==> src/rtl/div_seq_unit_if.sv <==
// Handshake and operand/result bundle between the control sequencer and the
// sequential divider.
interface div_seq_unit_if #(
  parameter int WIDTH = 32
);
  logic                 i_start;
  logic [WIDTH-1:0]     i_dividend;
  logic [WIDTH-1:0]     i_divisor;
  logic                 o_busy;
  logic                 o_done;
  logic                 o_div_by_zero;
  logic [2*WIDTH-1:0]   o_result;

  modport master (
    output i_start, i_dividend, i_divisor,
    input  o_busy, o_done, o_div_by_zero, o_result
  );

  modport slave (
    input  i_start, i_dividend, i_divisor,
    output o_busy, o_done, o_div_by_zero, o_result
  );
endinterface

==> src/rtl/div_seq_unit.sv <==
// Multi-cycle signed restoring divider: one quotient bit per cycle, then a
// sign-fix cycle. Result is {remainder, quotient}.
module div_seq_unit #(
  parameter int WIDTH = 32
) (
  input  logic          i_clock,
  input  logic          i_clear,
  div_seq_unit_if.slave bus
);
  localparam int CW = $clog2(WIDTH) + 1;

  typedef enum logic [1:0] {S_IDLE, S_CALC, S_FIX} state_t;

  state_t              r_state;
  logic [CW-1:0]       r_count;
  logic [WIDTH:0]      r_rem;
  logic [WIDTH-1:0]    r_quo;
  logic [WIDTH-1:0]    r_dvsr;
  logic                r_neg_q;
  logic                r_neg_r;
  logic                r_busy;
  logic                r_done;
  logic                r_dz;
  logic [2*WIDTH-1:0]  r_result;

  logic                w_dvd_neg;
  logic                w_dvs_neg;
  logic [WIDTH-1:0]    w_dvd_mag;
  logic [WIDTH-1:0]    w_dvs_mag;
  logic [WIDTH+1:0]    w_trial;
  logic [WIDTH-1:0]    w_quo_fix;
  logic [WIDTH-1:0]    w_rem_fix;

  assign w_dvd_neg = bus.i_dividend[WIDTH-1];
  assign w_dvs_neg = bus.i_divisor[WIDTH-1];
  // Unsigned magnitudes so the most-negative operand (2^(WIDTH-1)) still fits.
  assign w_dvd_mag = w_dvd_neg ? (~bus.i_dividend + 1'b1) : bus.i_dividend;
  assign w_dvs_mag = w_dvs_neg ? (~bus.i_divisor + 1'b1) : bus.i_divisor;

  // Shifted remainder minus divisor; the top bit is the borrow.
  assign w_trial   = {r_rem, r_quo[WIDTH-1]} - {2'b00, r_dvsr};

  assign w_quo_fix = r_neg_q ? (~r_quo + 1'b1) : r_quo;
  assign w_rem_fix = r_neg_r ? (~r_rem[WIDTH-1:0] + 1'b1) : r_rem[WIDTH-1:0];

  // NOTE: state is updated with non-blocking assignments only, so every
  // right-hand side sees the pre-edge value regardless of statement order.
  always_ff @(posedge i_clock) begin
    if (i_clear) begin
      r_state  <= S_IDLE;
      r_count  <= '0;
      r_rem    <= '0;
      r_quo    <= '0;
      r_dvsr   <= '0;
      r_neg_q  <= 1'b0;
      r_neg_r  <= 1'b0;
      r_busy   <= 1'b0;
      r_done   <= 1'b0;
      r_dz     <= 1'b0;
      r_result <= '0;
    end else begin
      r_done <= 1'b0;
      case (r_state)
        S_IDLE: begin
          if (bus.i_start) begin
            r_neg_q <= w_dvd_neg ^ w_dvs_neg;
            r_neg_r <= w_dvd_neg;
            r_quo   <= w_dvd_mag;
            r_dvsr  <= w_dvs_mag;
            r_rem   <= '0;
            r_count <= '0;
            r_busy  <= 1'b1;
            r_dz    <= 1'b0;
            r_state <= (bus.i_divisor == '0) ? S_FIX : S_CALC;
          end
        end

        S_CALC: begin
          if (!w_trial[WIDTH+1]) begin
            r_rem <= w_trial[WIDTH:0];
            r_quo <= {r_quo[WIDTH-2:0], 1'b1};
          end else begin
            r_rem <= {r_rem[WIDTH-1:0], r_quo[WIDTH-1]};
            r_quo <= {r_quo[WIDTH-2:0], 1'b0};
          end
          r_count <= r_count + 1'b1;
          if (r_count == CW'(WIDTH - 1)) begin
            r_state <= S_FIX;
          end
        end

        S_FIX: begin
          // A zero divisor magnitude means the divide-by-zero path: r_quo still
          // holds |dividend|, which the remainder sign fix restores.
          if (r_dvsr == '0) begin
            r_result <= {(r_neg_r ? (~r_quo + 1'b1) : r_quo), {WIDTH{1'b1}}};
            r_dz     <= 1'b1;
          end else begin
            r_result <= {w_rem_fix, w_quo_fix};
          end
          r_done  <= 1'b1;
          r_busy  <= 1'b0;
          r_state <= S_IDLE;
        end

        default: begin
          r_state <= S_IDLE;
          r_busy  <= 1'b0;
        end
      endcase
    end
  end

  assign bus.o_busy        = r_busy;
  assign bus.o_done        = r_done;
  assign bus.o_div_by_zero = r_dz;
  assign bus.o_result      = r_result;
endmodule

==> src/flat_wrapper.sv <==
// flat-port wrapper written by rule: the top's interface ports become plain ports
module div_seq_unit_flat 
#(
  parameter int WIDTH = 32
)
  (i_clock, i_clear, bus_i_start, bus_i_dividend, bus_i_divisor, bus_o_busy, bus_o_done, bus_o_div_by_zero, bus_o_result);
  div_seq_unit_if #(.WIDTH(WIDTH)) bus_i ();
  input  logic i_clock;
  input  logic i_clear;
  input wire logic [$bits(bus_i.i_start)-1:0] bus_i_start;
  input wire logic [$bits(bus_i.i_dividend)-1:0] bus_i_dividend;
  input wire logic [$bits(bus_i.i_divisor)-1:0] bus_i_divisor;
  output wire logic [$bits(bus_i.o_busy)-1:0] bus_o_busy;
  output wire logic [$bits(bus_i.o_done)-1:0] bus_o_done;
  output wire logic [$bits(bus_i.o_div_by_zero)-1:0] bus_o_div_by_zero;
  output wire logic [$bits(bus_i.o_result)-1:0] bus_o_result;
  assign bus_i.i_start = bus_i_start;
  assign bus_i.i_dividend = bus_i_dividend;
  assign bus_i.i_divisor = bus_i_divisor;
  assign bus_o_busy = bus_i.o_busy;
  assign bus_o_done = bus_i.o_done;
  assign bus_o_div_by_zero = bus_i.o_div_by_zero;
  assign bus_o_result = bus_i.o_result;
  div_seq_unit #(.WIDTH(WIDTH)) u_core (.i_clock(i_clock), .i_clear(i_clear), .bus(bus_i));
endmodule
==> config.mk <==
export PLATFORM = asap7
export DESIGN_NAME = div_seq_unit_flat
export DESIGN_NICKNAME = d
export VERILOG_FILES = /design/src/rtl/div_seq_unit_if.sv /design/src/rtl/div_seq_unit.sv /design/src/flat_wrapper.sv
export SDC_FILE = /design/constraint.sdc
export NUM_CORES = 1
export LEC_CHECK = 0
export BUFFER_PORTS_ARGS = -buffer_cell BUFx2_ASAP7_75t_R
export CORE_MARGIN = 3
export CORE_UTILIZATION = 25
export CORNER = TC
export CTS_BUF_LIST = BUFx8_ASAP7_75t_R
export CTS_CLUSTER_SIZE = 16
export DETAILED_ROUTE_END_ITERATION = 10
export PLACE_DENSITY = 0.43
export SLEW_MARGIN = 20
export SYNTH_ARGS = -nofsm -noshare
export SYNTH_HDL_FRONTEND = slang
export SYNTH_SLANG_ARGS = --single-unit
==> constraint.sdc <==
# times in ps, capacitances in fF
create_clock -name i_clock -period 645 [get_ports i_clock]
set_clock_uncertainty 15 [all_clocks]
set_input_delay 129 -clock i_clock [delete_from_list [all_inputs] [get_ports i_clock]]
set_output_delay 129 -clock i_clock [all_outputs]
set_load 1 [all_outputs]
==> run_results.csv <==
group,metric,value,unit
status,status,"completed",
clock_tree,cts_buffers,17,
die,dieArea,1190,µm²
timing,hold_slack,44.2,ps
synth,ys_seq_area_share,25.0,%
place,io_buffers,133,
timing,maxSlewViolCount,0,
timing,fin_crit,539,ps
synth,yosys-top-cells-area,"DFFHQNx1, XNOR2x2, AO21x1",
timing,rsz0062_at_grt,"false",
synth,synth_top_flop_cell,"DFFHQNx1",
synth,postSynthCellCount,1625,
timing,hold_viol_final,0,
global_route,grt_util_all_layers,6.12,%
clock_tree,cts_sinks,174,
timing,tns,0,ps
setup_path,cp.required,687,ps
clock_tree,cts_resized,0,
clock_tree,clk_path_buf_depth,2,
setup_path,critPathLaunchType,"register",
setup_path,cp.arrival,581,ps
die,die_w,34.5,µm
die,rows,104,
die,die_h,34.5,µm
die,core,798,µm²
place,dpl-instance-area,213,µm²
die,io_pins,134,
place,dpl.hpwl,4920,µm
final_layout,multi_input_area,136,µm²
die,initial_core_util,25.4,%
synth,syn_avg_cell_area,0.125,µm²
synth,synth_nets,1693,
timing,setup_viol,0,
final_layout,diodes,0,
synth,ys_warn_count,1,
synth,yosys.cell_count.top_type,"DFFHQNx1",
timing,relSlewSlack,22.5,%
setup_path,endpoint_kind,"register",
power,ir_drop,5.24,mV
routing,firstDrtPassIters,4,
final_layout,stdcell_area,219,µm²
run,drv_cap,0,
routing,num_vias,15461,
place,pre_cts_slack,40.4,ps
synth,synth_top_area_cell,"DFFHQNx1",
clock_tree,holdBufCountCts,0,
synth,synth_seq_cells,174,
global_route,grt_pass1_vias,13983,
routing,drc,0,
final_layout,layout-drive-gt1-share,43.1,%
power,leakage,202,nW
clock_tree,insertion_delay,73,ps
global_route,grt_max_degree,82,
routing,wire_per_inst,3.19,µm
global_route,grt_pass1_wl,8830,µm
clock_tree,cts_max_level,4,
clock_tree,cts_setup_buffers,0,
routing,first_iter_violations,330,
final_layout,register_area,50.8,µm²
final_layout,fillCellCount,3712,
routing,wl,6240,µm
final_layout,nNetsFinal,1750,
power,power_density,10300,nW/µm²
timing,fin_crit_sh,83.6,%
clock_tree,path_clk_slew,21,ps
setup_path,path_max_fanout,14,
clock_tree,cts_root_buf,"BUFx8",
synth,synth.distinct_cells,40,
routing,ant_nets,0,
final_layout,post-route-util,27.5,%
setup_path,rrSetupSlack,106,ps
timing,finalWorstSetupSlack,106,ps
timing,tightest_slew,248,ps
place,finalWeightedCongestion,0.566,
synth,synth_area,203,µm²
clock_tree,cts_tree,"built",
synth,yosysTopAreaCellShare,25.0,%
synth,async_flop_share,0,%
worst_hold_path,min_path_type,"register to register",
synth,synthTopCellsByCount,"DFFHQNx1, INVx1, XNOR2x2",
global_route,gr-total-overflow,0,
setup_path,path_class,"register to register",
final_layout,syn2layout_area_growth,8.01,%
routing,viasPerCell,7.90,
timing,fmax,1.86,GHz
==> logic make-up (layout without fill, tap and decap cells) <==
family / count (synthesis) / in the layout / synth area share, %
flip-flops: 174 / 174 / 25.0
XOR/XNOR: 203 / 203 / 16.1
buffers and inverters: 287 / 357 / 7.89
AO/OA/AOI/OAI: 479 / 479 / 29.0
AND/OR/NAND/NOR: 470 / 470 / 21.2
adder cells (fa/ha/maj): 12 / 12 / 0.813
==> flip-flops by register name, indices dropped and copies added (netlist names) <==
signal                    count
u_core.bus.o_result          64
u_core.bus.o_done             1
u_core.r_dvsr                32
u_core.r_state                2
u_core.bus.o_div_by_zero      1
u_core.bus.o_busy             1
u_core.r_count                6
u_core.r_neg_r                1
u_core.r_quo                 32
u_core.r_rem                 33
u_core.r_neg_q                1
==> metrics by stage <==
step                      power (mW)  instances
after floorplan                 1.84       1625
after global placement          2.01       1922
after detailed placement        2.01       1924
after CTS                       2.26       1956
after global routing            2.33       1956
final                           2.25       1956
==> worst max-delay path, stage by stage, from the launching register on <==
cell	delay [ps]
DFFHQNx1	80
INVx1	38
FAx1	42
INVx1	17
MAJx2	30
MAJx2	32
AOI211x1	29
AO211x2	38
AND2x2	33
AO21x1	53
AND2x2	64
AO211x2	46
==> worst paths after layout <==
check,startpoint,endpoint,depth (start not counted)
max,u_core.r_rem[0]$_SDFFE_PP0P_,u_core.r_rem[20]$_SDFFE_PP0P_,11
min,u_core.bus.o_result[62]$_SDFFE_PP0P_,u_core.bus.o_result[62]$_SDFFE_PP0P_,1
max reg2reg,u_core.r_rem[0]$_SDFFE_PP0P_,u_core.r_rem[20]$_SDFFE_PP0P_,11
min reg2reg,u_core.bus.o_result[62]$_SDFFE_PP0P_,u_core.bus.o_result[62]$_SDFFE_PP0P_,1
==> per-layer routing <==
metal	global-route usage [%]	vias to the layer above	routed length, µm	part of all wire (%)
M4	1.59	132	371	5.9
M3	11.3	656	2800	45
M1	-	5875	-	-
M6	0	0	3	0.048
M5	2.59	2	333	5.3
M7	0	-	0	0
M2	14.4	8796	2730	44
==> placed cells by master, fill, tap and decap left out, types with 19 or more instances in the layout <==
cell type,instances
AND4x1,34
BUFx2,132
AOI21x1,19
XNOR2x2,166
DFFHQNx1,173
AND3x1,57
INVx1,173
AO21x1,144
OA222x2,25
AO221x1,57
XOR2x2,36
OA21x2,47
NAND2x1,70
OR2x2,41
AND2x2,100
OR3x1,69
OA211x2,86
NOR2x1,52
AO211x2,19
==> layout make-up <==
cell class / instances / share of cell area, %
Multi-Input combinational cell: 1164 / 62.1
Sequential cell: 174 / 23.2
Timing Repair Buffer: 152 / 5.25
Tap cell: 261 / 3.48
Inverter: 173 / 3.46
Clock buffer: 17 / 1.36
Clock inverter: 15 / 1.17
==> where the power goes <==
part           internal [mW]  switching [mW]  leakage, nW  total, mW
registers              0.382          0.0803         38.5      0.462
logic                  0.766           0.768          157       1.53
clock network          0.107           0.150         6.43      0.257
Note: power is estimated with default switching activity, not from simulation.
